--- src/rtl/id_ex_pipe_reg_pkg.sv ---
// id_ex_pipe_reg_pkg
//   Shared definitions for the ID/EX pipeline register slice:
//   control-bundle length and bit positions, SWAP sequencer state
//   encodings, and the helper that strips side effects from a bundle
//   whose condition check failed.
package id_ex_pipe_reg_pkg;

  localparam int CTRL_BUNDLE_LEN = 8;
  localparam int CTRL_OUT_LEN    = CTRL_BUNDLE_LEN - 1;

  // Bit positions inside ctrl_in (MSB first)
  localparam int CTRL_MEM_READ   = 7;
  localparam int CTRL_MEM_WRITE  = 6;
  localparam int CTRL_WB_EN      = 5;
  localparam int CTRL_BRANCH     = 4;
  localparam int CTRL_STATUS_WE  = 3;
  localparam int CTRL_IMM        = 2;
  localparam int CTRL_CHOOSE_RN  = 1;
  localparam int CTRL_SWAP2      = 0;

  typedef enum logic {
    SWAP_IDLE   = 1'b0,
    SWAP_SECOND = 1'b1
  } swap_state_e;

  // Drops the swap bit and, on a failed condition, clears every bit that
  // would cause an architectural side effect. The immediate and
  // choose_rn flags only steer the datapath, so they pass through.
  // Output index is input index minus one because bit 0 is removed.
  function automatic logic [CTRL_OUT_LEN-1:0] gate_ctrl(
    input logic [CTRL_BUNDLE_LEN-1:0] ctrl,
    input logic                       cond_pass
  );
    logic [CTRL_OUT_LEN-1:0] v;
    v = ctrl[CTRL_BUNDLE_LEN-1:1];
    if (!cond_pass) begin
      v[CTRL_MEM_READ-1]  = 1'b0;
      v[CTRL_MEM_WRITE-1] = 1'b0;
      v[CTRL_WB_EN-1]     = 1'b0;
      v[CTRL_BRANCH-1]    = 1'b0;
      v[CTRL_STATUS_WE-1] = 1'b0;
    end
    return v;
  endfunction

endpackage

--- src/rtl/id_ex_pipe_reg_if.sv ---
// id_ex_pipe_reg_if
//   Bundles the decode-side inputs and execute-side outputs of the ID/EX
//   pipeline register.
//   master : decode/hazard side (drives *_in, freeze, flush, cond_pass)
//   slave  : the pipeline register (drives *_out, valid, swap, stop_if)
interface id_ex_pipe_reg_if #(
  parameter int DATA_W     = 32,
  parameter int EXEC_CMD_W = 4,
  parameter int REG_ADDR_W = 4
) ();
  import id_ex_pipe_reg_pkg::*;

  logic                       freeze;
  logic                       flush;
  logic                       cond_pass;
  logic [EXEC_CMD_W-1:0]      execute_command_in;
  logic [CTRL_BUNDLE_LEN-1:0] ctrl_in;
  logic [DATA_W-1:0]          pc_in;
  logic [DATA_W-1:0]          val_rn_in;
  logic [DATA_W-1:0]          val_rm_in;
  logic [11:0]                shift_operand_in;
  logic [23:0]                signed_imm_24_in;
  logic [REG_ADDR_W-1:0]      rn_idx_in;
  logic [REG_ADDR_W-1:0]      dest_in;
  logic [3:0]                 status_in;

  logic [EXEC_CMD_W-1:0]      execute_command_out;
  logic [CTRL_OUT_LEN-1:0]    ctrl_out;
  logic [DATA_W-1:0]          pc_out;
  logic [DATA_W-1:0]          val_rn_out;
  logic [DATA_W-1:0]          val_rm_out;
  logic [11:0]                shift_operand_out;
  logic [23:0]                signed_imm_24_out;
  logic [REG_ADDR_W-1:0]      dest_out;
  logic [3:0]                 status_out;
  logic                       valid_out;
  logic                       swap_2_state;
  logic                       stop_if;

  modport master (
    output freeze, flush, cond_pass, execute_command_in, ctrl_in, pc_in,
           val_rn_in, val_rm_in, shift_operand_in, signed_imm_24_in,
           rn_idx_in, dest_in, status_in,
    input  execute_command_out, ctrl_out, pc_out, val_rn_out, val_rm_out,
           shift_operand_out, signed_imm_24_out, dest_out, status_out,
           valid_out, swap_2_state, stop_if
  );

  modport slave (
    input  freeze, flush, cond_pass, execute_command_in, ctrl_in, pc_in,
           val_rn_in, val_rm_in, shift_operand_in, signed_imm_24_in,
           rn_idx_in, dest_in, status_in,
    output execute_command_out, ctrl_out, pc_out, val_rn_out, val_rm_out,
           shift_operand_out, signed_imm_24_out, dest_out, status_out,
           valid_out, swap_2_state, stop_if
  );

endinterface

--- src/rtl/id_ex_pipe_reg_swap_sequencer.sv ---
// id_ex_pipe_reg_swap_sequencer
//   Two-state sequencer for the two-pass SWAP instruction.
//   clk, rst (async, active-low)
//   freeze, flush    : pipeline control (flush wins over freeze)
//   cond_pass        : condition result of the instruction being captured
//   swap_req         : swap_2_out bit of the instruction being captured
//   swap_2_state     : second pass pending, fed back to the control unit
//   stop_if          : hold PC and IF/ID while the second pass issues
module id_ex_pipe_reg_swap_sequencer
  import id_ex_pipe_reg_pkg::*;
(
  input  logic clk,
  input  logic rst,
  input  logic freeze,
  input  logic flush,
  input  logic cond_pass,
  input  logic swap_req,
  output logic swap_2_state,
  output logic stop_if
);

  swap_state_e state_q;
  swap_state_e state_d;

  always_ff @(posedge clk or negedge rst) begin
    if (!rst) begin
      state_q <= SWAP_IDLE;
    end else begin
      state_q <= state_d;
    end
  end

  // The second pass leaves SWAP2 on its own capture regardless of what
  // it carries, so back-to-back SWAPs can never overlap.
  always_comb begin
    state_d = state_q;
    if (flush) begin
      state_d = SWAP_IDLE;
    end else if (!freeze) begin
      case (state_q)
        SWAP_IDLE:   if (swap_req && cond_pass) state_d = SWAP_SECOND;
        SWAP_SECOND: state_d = SWAP_IDLE;
        default:     state_d = SWAP_IDLE;
      endcase
    end
  end

  // Both outputs decode straight from the state flop: no input-to-output
  // combinational path into the fetch stage.
  assign swap_2_state = (state_q == SWAP_SECOND);
  assign stop_if      = (state_q == SWAP_SECOND);

endmodule

--- src/rtl/id_ex_pipe_reg.sv ---
// id_ex_pipe_reg
//   Pipeline register between decode and execute. Captures control
//   bundle, operands and immediates each cycle, with freeze (hold) and
//   flush (squash) control, condition-fail side-effect killing, and the
//   two-pass SWAP sequencer.
//   clk, rst (async, active-low)
//   bus : id_ex_pipe_reg_if.slave carrying all decode inputs and
//         execute-side outputs
module id_ex_pipe_reg
  import id_ex_pipe_reg_pkg::*;
#(
  parameter int DATA_W     = 32,
  parameter int EXEC_CMD_W = 4,
  parameter int REG_ADDR_W = 4
) (
  input  logic               clk,
  input  logic               rst,
  id_ex_pipe_reg_if.slave    bus
);

  logic [EXEC_CMD_W-1:0]   cmd_q;
  logic [CTRL_OUT_LEN-1:0] ctrl_q;
  logic [DATA_W-1:0]       pc_q;
  logic [DATA_W-1:0]       rn_q;
  logic [DATA_W-1:0]       rm_q;
  logic [11:0]             shift_q;
  logic [23:0]             imm_q;
  logic [REG_ADDR_W-1:0]   dest_q;
  logic [3:0]              status_q;
  logic                    valid_q;
  logic [REG_ADDR_W-1:0]   dest_sel;

  assign dest_sel = bus.ctrl_in[CTRL_CHOOSE_RN] ? bus.rn_idx_in : bus.dest_in;

  // On flush only the fields that can cause side effects are cleared;
  // the datapath keeps capturing since nothing downstream consumes it.
  always_ff @(posedge clk or negedge rst) begin
    if (!rst) begin
      cmd_q    <= '0;
      ctrl_q   <= '0;
      pc_q     <= '0;
      rn_q     <= '0;
      rm_q     <= '0;
      shift_q  <= '0;
      imm_q    <= '0;
      dest_q   <= '0;
      status_q <= '0;
      valid_q  <= 1'b0;
    end else if (bus.flush || !bus.freeze) begin
      pc_q     <= bus.pc_in;
      rn_q     <= bus.val_rn_in;
      rm_q     <= bus.val_rm_in;
      shift_q  <= bus.shift_operand_in;
      imm_q    <= bus.signed_imm_24_in;
      dest_q   <= dest_sel;
      status_q <= bus.status_in;
      if (bus.flush) begin
        cmd_q   <= '0;
        ctrl_q  <= '0;
        valid_q <= 1'b0;
      end else begin
        cmd_q   <= bus.execute_command_in;
        ctrl_q  <= gate_ctrl(bus.ctrl_in, bus.cond_pass);
        valid_q <= bus.cond_pass;
      end
    end
  end

  id_ex_pipe_reg_swap_sequencer u_swap_seq (
    .clk          (clk),
    .rst          (rst),
    .freeze       (bus.freeze),
    .flush        (bus.flush),
    .cond_pass    (bus.cond_pass),
    .swap_req     (bus.ctrl_in[CTRL_SWAP2]),
    .swap_2_state (bus.swap_2_state),
    .stop_if      (bus.stop_if)
  );

  assign bus.execute_command_out = cmd_q;
  assign bus.ctrl_out            = ctrl_q;
  assign bus.pc_out              = pc_q;
  assign bus.val_rn_out          = rn_q;
  assign bus.val_rm_out          = rm_q;
  assign bus.shift_operand_out   = shift_q;
  assign bus.signed_imm_24_out   = imm_q;
  assign bus.dest_out            = dest_q;
  assign bus.status_out          = status_q;
  assign bus.valid_out           = valid_q;

endmodule

--- src/flat_wrapper.sv ---
// flat-port wrapper written by rule: the top's interface ports become plain ports
module id_ex_pipe_reg_flat import id_ex_pipe_reg_pkg::*;
#(
  parameter int DATA_W     = 32,
  parameter int EXEC_CMD_W = 4,
  parameter int REG_ADDR_W = 4
)
  (clk, rst, bus_freeze, bus_flush, bus_cond_pass, bus_execute_command_in, bus_ctrl_in, bus_pc_in, bus_val_rn_in, bus_val_rm_in, bus_shift_operand_in, bus_signed_imm_24_in, bus_rn_idx_in, bus_dest_in, bus_status_in, bus_execute_command_out, bus_ctrl_out, bus_pc_out, bus_val_rn_out, bus_val_rm_out, bus_shift_operand_out, bus_signed_imm_24_out, bus_dest_out, bus_status_out, bus_valid_out, bus_swap_2_state, bus_stop_if);
  id_ex_pipe_reg_if #(.DATA_W(DATA_W), .EXEC_CMD_W(EXEC_CMD_W), .REG_ADDR_W(REG_ADDR_W)) bus_i ();
  input  logic clk;
  input  logic rst;
  input wire logic [$bits(bus_i.freeze)-1:0] bus_freeze;
  input wire logic [$bits(bus_i.flush)-1:0] bus_flush;
  input wire logic [$bits(bus_i.cond_pass)-1:0] bus_cond_pass;
  input wire logic [$bits(bus_i.execute_command_in)-1:0] bus_execute_command_in;
  input wire logic [$bits(bus_i.ctrl_in)-1:0] bus_ctrl_in;
  input wire logic [$bits(bus_i.pc_in)-1:0] bus_pc_in;
  input wire logic [$bits(bus_i.val_rn_in)-1:0] bus_val_rn_in;
  input wire logic [$bits(bus_i.val_rm_in)-1:0] bus_val_rm_in;
  input wire logic [$bits(bus_i.shift_operand_in)-1:0] bus_shift_operand_in;
  input wire logic [$bits(bus_i.signed_imm_24_in)-1:0] bus_signed_imm_24_in;
  input wire logic [$bits(bus_i.rn_idx_in)-1:0] bus_rn_idx_in;
  input wire logic [$bits(bus_i.dest_in)-1:0] bus_dest_in;
  input wire logic [$bits(bus_i.status_in)-1:0] bus_status_in;
  output wire logic [$bits(bus_i.execute_command_out)-1:0] bus_execute_command_out;
  output wire logic [$bits(bus_i.ctrl_out)-1:0] bus_ctrl_out;
  output wire logic [$bits(bus_i.pc_out)-1:0] bus_pc_out;
  output wire logic [$bits(bus_i.val_rn_out)-1:0] bus_val_rn_out;
  output wire logic [$bits(bus_i.val_rm_out)-1:0] bus_val_rm_out;
  output wire logic [$bits(bus_i.shift_operand_out)-1:0] bus_shift_operand_out;
  output wire logic [$bits(bus_i.signed_imm_24_out)-1:0] bus_signed_imm_24_out;
  output wire logic [$bits(bus_i.dest_out)-1:0] bus_dest_out;
  output wire logic [$bits(bus_i.status_out)-1:0] bus_status_out;
  output wire logic [$bits(bus_i.valid_out)-1:0] bus_valid_out;
  output wire logic [$bits(bus_i.swap_2_state)-1:0] bus_swap_2_state;
  output wire logic [$bits(bus_i.stop_if)-1:0] bus_stop_if;
  assign bus_i.freeze = bus_freeze;
  assign bus_i.flush = bus_flush;
  assign bus_i.cond_pass = bus_cond_pass;
  assign bus_i.execute_command_in = bus_execute_command_in;
  assign bus_i.ctrl_in = bus_ctrl_in;
  assign bus_i.pc_in = bus_pc_in;
  assign bus_i.val_rn_in = bus_val_rn_in;
  assign bus_i.val_rm_in = bus_val_rm_in;
  assign bus_i.shift_operand_in = bus_shift_operand_in;
  assign bus_i.signed_imm_24_in = bus_signed_imm_24_in;
  assign bus_i.rn_idx_in = bus_rn_idx_in;
  assign bus_i.dest_in = bus_dest_in;
  assign bus_i.status_in = bus_status_in;
  assign bus_execute_command_out = bus_i.execute_command_out;
  assign bus_ctrl_out = bus_i.ctrl_out;
  assign bus_pc_out = bus_i.pc_out;
  assign bus_val_rn_out = bus_i.val_rn_out;
  assign bus_val_rm_out = bus_i.val_rm_out;
  assign bus_shift_operand_out = bus_i.shift_operand_out;
  assign bus_signed_imm_24_out = bus_i.signed_imm_24_out;
  assign bus_dest_out = bus_i.dest_out;
  assign bus_status_out = bus_i.status_out;
  assign bus_valid_out = bus_i.valid_out;
  assign bus_swap_2_state = bus_i.swap_2_state;
  assign bus_stop_if = bus_i.stop_if;
  id_ex_pipe_reg #(.DATA_W(DATA_W), .EXEC_CMD_W(EXEC_CMD_W), .REG_ADDR_W(REG_ADDR_W)) u_core (.clk(clk), .rst(rst), .bus(bus_i));
endmodule
--- config.mk ---
export PLATFORM = ihp-sg13g2
export DESIGN_NAME = id_ex_pipe_reg_flat
export DESIGN_NICKNAME = d
export VERILOG_FILES = /design/src/rtl/id_ex_pipe_reg_pkg.sv /design/src/rtl/id_ex_pipe_reg_if.sv /design/src/rtl/id_ex_pipe_reg_swap_sequencer.sv /design/src/rtl/id_ex_pipe_reg.sv /design/src/flat_wrapper.sv
export SDC_FILE = /design/constraint.sdc
export NUM_CORES = 1
export LEC_CHECK = 0
export BUFFER_PORTS_ARGS = -buffer_cell sg13g2_buf_4
export CORE_MARGIN = 17
export CORE_UTILIZATION = 40
export CTS_BUF_LIST = sg13g2_buf_16
export CTS_CLUSTER_SIZE = 7
export DETAILED_ROUTE_END_ITERATION = 12
export HOLD_SLACK_MARGIN = 0.02
export PLACE_DENSITY_LB_ADDON = 0.12
export SLEW_MARGIN = 30
export SYNTH_ARGS = -nofsm -noshare
export SYNTH_HDL_FRONTEND = slang
export SYNTH_SLANG_ARGS = --single-unit
--- constraint.sdc ---
create_clock -name clk -period 0.8 [get_ports clk]
set_input_delay 0.12 -clock clk [delete_from_list [all_inputs] [get_ports clk]]
set_output_delay 0.12 -clock clk [all_outputs]
set_load 0.02 [all_outputs]
* Word-level counts from Yosys, hierarchy flattened
Cells that the tools add are included.
** Storage, ports and cells
- Bits in registers :: 153
- Bits of input ports :: 161
- Output and inout bits :: 154
- Logic and storage cells :: 25
** Operators by class
- Eq/ne operators :: 1
- Multiplexer cells :: 9
- Bitwise logic cells :: 1
- Reduce and logical (&&, ||, !) cells :: 3
** Operators with widths (count)
- $mux W4 :: 2
- $mux W7 :: 1
- $mux W5 :: 1
- $mux W1 :: 4
- $ne A2 B1 Y1 const B :: 1
- $pmux W1 S2 :: 1
- $logic_and A1 B1 Y1 :: 1
- $logic_not A1 Y1 :: 1
- $logic_or A1 B1 Y1 :: 1
- $not A1 Y1 :: 1

* Longest topological paths before layout
Gate-level depths: netlist of run 1.
- Word-level depth :: 5
- Depth in mapped cells :: 7

* Modules after synthesis
A second synthesis of run 1 with hierarchy kept.
** Second synthesis, totals
- Cell total of the unflattened synthesis :: 358
- Area, all modules :: 10815.6 um2
** By module, submodules not included
- id_ex_pipe_reg :: instances 1, cells an instance 352, area each 10723.1 um2
- id_ex_pipe_reg_swap_sequencer :: instances 1, cells an instance 6, area each 92.5 um2

* Worst setup path after synthesis of run 1
Ideal clock, no wire load.
- Path kind :: input port to flip-flop
- From :: input port bus_freeze
- To :: register u_core.pc_q[10] (netlist: u_core.bus.pc_out[10])
- Library setup time :: 0.122 ns
- Arrival time :: 0.623 ns
- Required time :: 0.678 ns
- Setup slack :: 0.055 ns
- Stages on the path :: 6
- Path buffers :: 4
- Path through :: buf_8 nand2b_2 buf_8 buf_8 buf_8 mux2_1
** Between the ends
- Cells in the longest elaborated chain, start to end :: 2
** RTL lines
- start, declared :: line flat_wrapper.sv:12 : input wire logic [$bits(bus_i.freeze)-1:0] bus_freeze;
- $logic_not A1 Y1 :: line id_ex_pipe_reg.sv:49 : end else if (bus.flush || !bus.freeze) begin
- $logic_or A1 B1 Y1 :: line id_ex_pipe_reg.sv:49
- end signal, assigned :: line id_ex_pipe_reg.sv:50 : pc_q <= bus.pc_in;
- end, declared :: line id_ex_pipe_reg.sv:23 : logic [DATA_W-1:0] pc_q;
No other way between the ends.
A chain may end at the register's enable or synchronous reset.

* Worst setup path after layout of run 1
- From :: register u_core.pc_q[24] (netlist: u_core.bus.pc_out[24])
- To :: output port bus_pc_out[24]
** RTL lines
- end, declared :: line flat_wrapper.sv:27 : output wire logic [$bits(bus_i.pc_out)-1:0] bus_pc_out;
No word-level cell between the ends.

==> impl_metrics.json, run 1 <==
{
  "status": "finished, violations left",
  "violations": "max-fanout violations",
  "cts_buffers": 49,
  "via_per_inst": 5.34,
  "antenna_found_initial": 0,
  "postCtsSetupRepairBufs": 0,
  "critPathRequiredTime_ps": 680,
  "dr_wl_metal4_um": 165,
  "drv_fanout": 1,
  "synth_flop_cell": "dfrbpq_1",
  "drv_cap": 0,
  "reg2reg_depth": 2,
  "grt_start_max_net_pins": 17,
  "slew_headroom": 0.917,
  "layout.nets": 1070,
  "cts_max_level": 5,
  "cp_top_family": "flip-flops",
  "synth_cell_types": 13,
  "io_pins": 315,
  "drtIter0Drc": 191,
  "routed.top_layer": "Metal4",
  "grt_pass1_vias": 5524,
  "core_area_sq_um": 26700,
  "startpoint_type": "flip-flop",
  "cp.arrival_ps": 630,
  "track_usage": 0.103,
  "place_inst": 725,
  "synth_top_area_share": 0.693,
  "synth_compound_area_frac": 0.0179,
  "synthSimpleGateAreaFrac": 0.0275,
  "taps": 0,
  "hold_path_depth": 2,
  "via_count": 4877,
  "end_kind": "output pin",
  "avgSynthCellArea_sq_um": 29.6,
  "rows": 43,
  "whs_endpoint": "u_core.bus.val_rm_out[0]",
  "postCtsResizedCells": 0,
  "cts-root-buf": "buf_16",
  "ant_nets": 0,
  "die_height_um": 198,
  "crit_slowest_cell": "dfrbpq_1",
  "synth.area.top_cells": "dfrbpq_1 69%, mux2_1 23%, buf_8 2.0%, a21oi_1 1.6%, buf_4 1.1%",
  "worstPathCellList": "buf_4",
  "clock_sinks": 153,
  "cpPeakStageDelay_ps": 210,
  "tightestPinTransition_ps": 207,
  "drt_wl_total_mm": 31.1,
  "synth_common_cells": "153 x dfrbpq_1, 136 x mux2_1, 19 x a21oi_1",
  "holdCritStartpoint": "bus_val_rm_in[0]",
  "syn2layout_area_growth_pct": 88.3,
  "crit_type": "reg -> out",
  "wl_metal3_mm": 13.8,
  "portBuffers": 314,
  "powerDensity_nw_per_um2": 1280,
  "clk_pin_slew_worst_paths_ps": 20,
  "worst-path-max-fanout": 2,
  "syn_area_sq_um": 10800,
  "finalCriticalPeriod_ps": 753,
  "dp_hpwl_mm": 21.8,
  "yosysWarnings": 1,
  "synthMuxAreaShare": 0.228,
  "power_w": 0.0260,
  "firstDrtPassIters": 4,
  "p_leak_nw": 689,
  "slew_violations": 0,
  "finalNonFillerCells": 914,
  "drc_errors": 0,
  "finalClockSkew_ps": 0,
  "syn_inst": 366,
  "setup_violations": 0,
  "die_area_sq_um": 39400,
  "drive_above_1_share": 0.447,
  "cts_tree": "done",
  "hold_viol": 0,
  "wl_per_cell_um": 34.1,
  "synth_comb_area_leader": "multiplexers",
  "synth_top_area_cell": "dfrbpq_1",
  "synthesis.nets": 527,
  "yosysMostFrequentCell": "dfrbpq_1",
  "yosysSeqAreaShare": 0.693,
  "crit_buf_inv": 1,
  "fmax_mhz": 1330,
  "cts_buffer_depth": 3,
  "grt-ovfl-total": 0,
  "wl_metal2_mm": 17.1,
  "antennaDiodeCount": 0,
  "r2r_end": "u_core.bus.execute_command_out[3]",
  "reg2reg_slack_ps": 280,
  "initial_utilization": 0.405,
  "synth_xor_area_frac": 0,
  "worst_hold_slack_ps": 35.8,
  "peakVddDrop_mv": 14.0,
  "place_congestion": 0.600,
  "fin_crit_sh": 0.941,
  "regToRegStartpoint": "u_core.bus.execute_command_out[3]",
  "clock_latency_ps": 280,
  "hold_path_class": "in -> reg",
  "grt_pass1_wl_mm": 45.0,
  "ys_ff_latch": 153,
  "fp.dieW_um": 198
}
## area by class of cell
| cell class | instances | area (sq um) |
|---|---|---|
| clock inverter | 7 | 38.1 |
| fill | 861 | 6310 |
| sequential | 153 | 7500 |
| clock buffer | 49 | 2220 |
| timing repair buffer | 514 | 7660 |
| multi-input combinational | 191 | 2960 |
## repair_timing
action,in CTS,in global routing
hold buffers,115,18
endpoints found under the setup margin,0,0
hold endpoints to repair,115,18
## state kept, by name (all words and copies together) (netlist names), 7 cells and up
| register | count |
|---|---|
| u_core.bus.ctrl_out | 7 |
| u_core.bus.pc_out | 32 |
| u_core.bus.shift_operand_out | 12 |
| u_core.bus.signed_imm_24_out | 24 |
| u_core.bus.val_rm_out | 32 |
| u_core.bus.val_rn_out | 32 |
## worst max-delay path by stage
stage                                    from                    end  slack [ps]  depth (start not counted)
global route            u_core.bus.pc_out[24]         bus_pc_out[24]          -8                          1
floorplan                          bus_freeze  u_core.bus.pc_out[10]          60                          6
finish                  u_core.bus.pc_out[24]         bus_pc_out[24]          50                          1
detailed placement                  bus_flush  u_core.bus.pc_out[10]        -140                          5
CTS                 u_core.u_swap_seq.stop_if            bus_stop_if          40                          1
global placement                    bus_flush  u_core.bus.pc_out[12]        -120                          5
## placed cells by master (no fill, tap or decap)
cell | Yosys | layout
nand2b_2 | 1 | 1
inv_1 | 0 | 7
buf_2 | 0 | 14
buf_16 | 0 | 49
nand3b_1 | 4 | 4
buf_4 | 8 | 324
nor2_1 | 7 | 7
nand2b_1 | 6 | 6
a22oi_1 | 2 | 2
mux2_1 | 136 | 136
dfrbpq_1 | 153 | 153
nor2b_1 | 6 | 6
dlygate4sd3_1 | 0 | 133
buf_1 | 5 | 22
nand2_1 | 10 | 10
a21oi_1 | 19 | 19
buf_8 | 9 | 21
## through the flow
stage	util	worst slack (ps)	setup TNS [ps]	area (sq um)
finish	0.763	47.2	0	20400
global route	0.763	-8.35	-8.35	20400
CTS	0.752	40.7	0	20100
detailed placement	0.597	-141	-10150	15900
global placement	0.597	-120	-8380	15900
floorplan	-	55.1	0	10800
## report_power, final
group | switching [W] | internal, W
Clock | 0.00313 | 0.00888
Combinational | 0.00108 | 0.00181
Sequential | 0.000252 | 0.0109
## metal layers
layer   vias to the layer above  global-route usage
Metal1                     2510                   -
Metal2                     2337               0.253
Metal3                       30               0.166
Metal4                        0            0.000673
Metal5                        -                   0
## cells by family after synthesis
family                 after synthesis
AOI/OAI and AO/OA                   21
buffers and inverters               22
DFF                                153
muxes                              136
and+or+nand+nor                     34
Note: power is estimated with default switching activity, not from simulation.
==> run 2: changes to the inputs <==
--- a/config.mk
+++ b/config.mk
@@ -13,6 +13,7 @@
 export DETAILED_ROUTE_END_ITERATION = 12
 export HOLD_SLACK_MARGIN = 0.02
 export PLACE_DENSITY_LB_ADDON = 0.12
+export SETUP_SLACK_MARGIN = 0.1
 export SLEW_MARGIN = 30
 export SYNTH_ARGS = -nofsm -noshare
 export SYNTH_HDL_FRONTEND = slang
==> run 2 against run 1 <==
  * The flow still finishes with violations (max-fanout violations)
  * Global-route usage up 1.6 points
  * Critical path depth unchanged
  * Count of clock-buffer cells in the layout unchanged
  * Non-clock buffer count up 104
  * Final area up 11%
  * Wire length up 26%
  * Clock power about the same
  * Critical path type unchanged
  * Largest power group unchanged
==> impl_metrics.json, run 2 (same netlist as run 1, synthesis figures left out) <==
{
  "taps": 0,
  "end_kind": "output pin",
  "fin_area_sq_um": 22700,
  "io_pins": 315,
  "syn2layout_area_growth_pct": 109,
  "startpoint_type": "flip-flop",
  "place_area_sq_um": 16000,
  "pre_cts_ws_ps": -141,
  "cp_top_family": "flip-flops",
  "via_count": 5654,
  "via_per_inst": 5.55,
  "rsz0062_at_grt": "true",
  "firstDrtPassIters": 4,
  "wl_per_cell_um": 38.6,
  "die_height_um": 198,
  "drive_above_1_share": 0.548,
  "drv_fanout": 1,
  "crit_slowest_cell": "dfrbpq_2",
  "cts_max_level": 5,
  "regToRegStartpoint": "u_core.bus.shift_operand_out[7]",
  "grt_pass1_wl_mm": 50.9,
  "antennaDiodeCount": 0,
  "clock_latency_ps": 280,
  "die_area_sq_um": 39400,
  "dp_hpwl_mm": 22.0,
  "track_usage": 0.119,
  "cts_buffer_depth": 3,
  "layout.nets": 1174,
  "peakVddDrop_mv": 13.8,
  "worst-path-max-fanout": 2,
  "ant_nets": 0,
  "hold_viol": 0,
  "clk_pin_slew_worst_paths_ps": 20,
  "worstPathCellList": "buf_8",
  "fin_crit_sh": 0.894,
  "layout_common_cells": "170 x buf_8, 167 x buf_4, 153 x dfrbpq_2, 145 x buf_1, 135 x mux2_1",
  "drv_cap": 0,
  "reg2reg_depth": 3,
  "fp.dieW_um": 198,
  "crit_type": "reg -> out",
  "reg2reg_slack_ps": 110,
  "slew_headroom": 0.891,
  "grt-ovfl-total": 0,
  "grt_pass1_vias": 5767,
  "layout_commonest_cell": "buf_8",
  "initial_utilization": 0.405,
  "status": "finished, violations left",
  "finalCriticalPeriod_ps": 715,
  "p_leak_nw": 619,
  "critPathRequiredTime_ps": 680,
  "holdCritStartpoint": "bus_ctrl_in[2]",
  "hold_path_class": "in -> reg",
  "finalNonFillerCells": 1018,
  "cts_tree": "done",
  "clock_sinks": 153,
  "portBuffers": 314,
  "whs_endpoint": "u_core.bus.ctrl_out[1]",
  "grt_start_max_net_pins": 17,
  "cts_buffers": 49,
  "core_area_sq_um": 26700,
  "drt_wl_total_mm": 39.3,
  "rows": 43,
  "powerDensity_nw_per_um2": 1210,
  "drc_errors": 0,
  "cts-root-buf": "buf_16",
  "hold_path_depth": 3,
  "slew_violations": 0,
  "crit_buf_inv": 1,
  "drtIter0Drc": 465,
  "fmax_mhz": 1400,
  "violations": "max-fanout violations",
  "finalClockSkew_ps": 0,
  "antenna_found_initial": 0,
  "finalSetupTns_ps": 0,
  "worst_slack_ps": 85.0,
  "tightestPinTransition_ps": 272,
  "cpPeakStageDelay_ps": 210,
  "postLayoutCoreUtil": 0.849,
  "place_inst": 732,
  "r2r_end": "u_core.bus.shift_operand_out[7]",
  "startpoint": "u_core.bus.val_rm_out[28]",
  "cp.arrival_ps": 600,
  "place_congestion": 0.594,
  "setup_violations": 0
}
==> run 2: changes by cell type in the layout (fill, tap and decap cells not counted), moves of 14 or more <==
cell	change
dfrbpq_1	-153
buf_1	+123
buf_8	+149
dlygate4sd3_1	-14
buf_4	-157
dfrbpq_2	+153
==> run 2: cell type report <==
type | instances | area [sq um]
fillers | 676 | 4030
multi-input cells | 191 | 2960
repair buffers | 618 | 9660
clock inverters | 7 | 38.1
flip-flops and latches | 153 | 7770
clock buffers | 49 | 2220
==> run 2: worst max path at each step <==
stage                                            endpoint  slack, ps  cells after the start
after floorplan                     u_core.bus.pc_out[10]         70                      6
after global placement          u_core.bus.val_rm_out[31]       -130                      6
after detailed placement  u_core.bus.shift_operand_out[5]       -140                      6
after CTS                               bus_val_rm_out[7]         70                      1
after global routing                   bus_val_rm_out[28]         50                      1
final                                  bus_val_rm_out[28]         80                      1
==> run 2: power breakdown <==
| part | total, W | internal [W] | switching (W) |
|---|---|---|---|
| clock network | 0.0122 | 0.00889 | 0.00333 |
| logic | 0.00375 | 0.00246 | 0.00128 |
| registers | 0.0115 | 0.0111 | 0.000376 |
| total | 0.0274 | 0.0224 | 0.00498 |
==> run 2: repair_timing <==
item                                   in CTS  in global routing
endpoints found under the hold margin     112                  7
setup endpoints to repair                 154                150
setup buffers                              21                 90
gates resized for setup                   304                  5
hold buffers                              112                  7
pin swaps                                   0                  0
==> run 2: layer usage <==
layer / GRT usage / wire, um / up-vias
Metal4: 0.00415 / 925 / 2
Metal1: - / - / 2716
Metal2: 0.314 / 22900 / 2809
Metal3: 0.174 / 15500 / 127
Metal5: 0 / 12 / -
==> run 2: stage by stage <==
stage	power (W)	hold WS, ps
2_1_floorplan	0.0121	173
3_3_place_gp	0.0136	294
3_5_place_dp	0.0136	298
4_1_cts	0.0269	20.0
5_1_grt	0.0280	20.0
6_report	0.0274	34.1
==> run 3: changes to the inputs <==
--- a/config.mk
+++ b/config.mk
@@ -6,6 +6,8 @@
 export NUM_CORES = 1
 export LEC_CHECK = 0
 export BUFFER_PORTS_ARGS = -buffer_cell sg13g2_buf_4
+export CAP_MARGIN = 20
+export CORE_ASPECT_RATIO = 0.5
 export CORE_MARGIN = 17
 export CORE_UTILIZATION = 40
 export CTS_BUF_LIST = sg13g2_buf_16
==> run 3 against run 2 <==
  * The run still ends with max-fanout violations unresolved
  * Non-clock buffer count down 13
  * Clock power about the same
  * Worst hold slack lost 0.65 ps
  * Critical path depth is 4 higher
  * Wire length up 0.16%
  * Critical endpoint is now u_core.bus.val_rm_out[22]
==> impl_metrics.json, run 3 (same netlist as run 1, synthesis figures left out) <==
{
  "finalCriticalPeriod_ps": 700,
  "via_per_inst": 5.68,
  "wl_metal2_mm": 25.2,
  "cts-root-buf": "buf_16",
  "whs_endpoint": "u_core.bus.val_rn_out[29]",
  "ant_nets": 0,
  "cts_tree": "done",
  "taps": 0,
  "tightestPinTransition_ps": 232,
  "hold_viol": 0,
  "finalNonFillerCells": 1005,
  "end_kind": "flip-flop",
  "grt_pass1_wl_mm": 50.3,
  "violations": "max-fanout violations",
  "via_count": 5712,
  "finalSetupTns_ps": 0,
  "clk_pin_slew_worst_paths_ps": 20,
  "grt-ovfl-total": 0,
  "regToRegStartpoint": "u_core.bus.val_rm_out[5]",
  "wl_per_cell_um": 39.2,
  "status": "finished, violations left",
  "dp_hpwl_mm": 21.6,
  "hold_path_class": "in -> reg",
  "drt_wl_total_mm": 39.4,
  "cts_buffers": 49,
  "nFillCells": 657,
  "syn2layout_area_growth_pct": 108,
  "track_usage": 0.114,
  "drive_above_1_share": 0.556,
  "layout.nets": 1161,
  "dr_wl_metal4_mm": 1.57,
  "worst_hold_slack_ps": 33.4,
  "rows": 30,
  "worst-path-max-fanout": 8,
  "portBuffers": 314,
  "r2r_end": "u_core.bus.val_rm_out[5]",
  "fp.dieW_um": 267,
  "p_leak_nw": 601,
  "slew_headroom": 0.907,
  "place_congestion": 0.554,
  "power_w": 0.0275,
  "die_height_um": 150,
  "finalClockSkew_ps": 0,
  "core_area_sq_um": 26300,
  "fin_crit_sh": 0.875,
  "clock_latency_ps": 280,
  "critPathRequiredTime_ps": 960,
  "rsz0062_at_grt": "true",
  "antenna_found_initial": 0,
  "postLayoutCoreUtil": 0.856,
  "initial_utilization": 0.412,
  "drc_errors": 0,
  "reg2reg_slack_ps": 170,
  "crit_slowest_cell": "mux2_1",
  "reg2reg_depth": 3,
  "drv_cap": 0,
  "cts_max_level": 5,
  "slew_violations": 0,
  "hold_path_depth": 2,
  "antennaDiodeCount": 0,
  "setup_violations": 0,
  "grt_pass1_vias": 5641,
  "place_inst": 722,
  "cts_buffer_depth": 3,
  "crit_type": "in -> reg",
  "peakVddDrop_mv": 16.0,
  "worstPathCellList": "buf_4 > nand2b_2 > buf_4 > buf_1 > mux2_1",
  "drtIter0Drc": 424,
  "startpoint_type": "input port",
  "layout_common_cells": "175 x buf_4, 168 x buf_8, 153 x dfrbpq_2, 136 x mux2_1, 133 x buf_1",
  "clock_sinks": 153,
  "drv_fanout": 1,
  "cpPeakStageDelay_ps": 210,
  "grt_start_max_net_pins": 17,
  "multi_input_area_sq_um": 2960,
  "cp_common_cell": "buf_4",
  "powerDensity_nw_per_um2": 1220,
  "cp.arrival_ps": 860,
  "fmax_mhz": 1430,
  "firstDrtPassIters": 4,
  "die_area_sq_um": 40100,
  "regArea_sq_um": 7770,
  "wl_metal3_mm": 12.6,
  "io_pins": 315,
  "layout_commonest_cell": "buf_4",
  "holdCritStartpoint": "bus_val_rn_in[29]"
}
-- run 3: what timing repair did --
item	4_1_cts	5_1_grt
gates cloned	0	0
setup buffers	45	66
hold endpoints to repair	103	13
setup endpoints to repair	148	139
hold buffers	103	13
gates resized for setup	281	26
-- run 3: worst max-delay path, delay by kind of cell --
family / cells / cell delay [ps]
mux: 1 / 210
simple gates: 1 / 130
buf+inv: 3 / 390
-- run 3: metal layers --
metal   track usage  part of all wire  vias to the layer above
Metal5            0                 0                        -
Metal4      0.00713             0.040                        0
Metal3        0.133              0.32                      174
Metal2        0.347              0.64                     2849
Metal1            -                 -                     2689
-- run 3: worst max-delay path by stage --
stage	startpoint	to	slack [ps]	depth (start not counted)
4_1_cts	u_core.bus.signed_imm_24_out[11]	bus_signed_imm_24_out[11]	80	1
6_report	bus_flush	u_core.bus.val_rm_out[22]	100	5
3_3_place_gp	bus_flush	u_core.bus.val_rn_out[9]	-70	5
2_1_floorplan	bus_freeze	u_core.bus.pc_out[10]	70	6
3_5_place_dp	bus_flush	u_core.bus.val_rn_out[17]	-110	5
5_1_grt	u_core.bus.pc_out[2]	bus_pc_out[2]	60	1
-- run 3: power by group --
group / internal (W) / switching, W
Combinational: 0.00245 / 0.00128
Sequential: 0.0111 / 0.000358
Clock: 0.00889 / 0.00341
-- run 3: per-stage QoR --
| step | setup WS (ps) | area, sq um |
|---|---|---|
| finish | 100 | 22500 |
| global route | 62.0 | 22500 |
| CTS | 81.3 | 21700 |
| detailed placement | -106 | 15900 |
| global placement | -71.9 | 15900 |
| floorplan | 74.1 | 11000 |
-- run 3: final cells by class --
cell class                 count  area share
sequential                   153       0.345
timing repair buffer         605       0.423
clock buffer                  49      0.0987
clock inverter                 7     0.00169
multi-input combinational    191       0.131
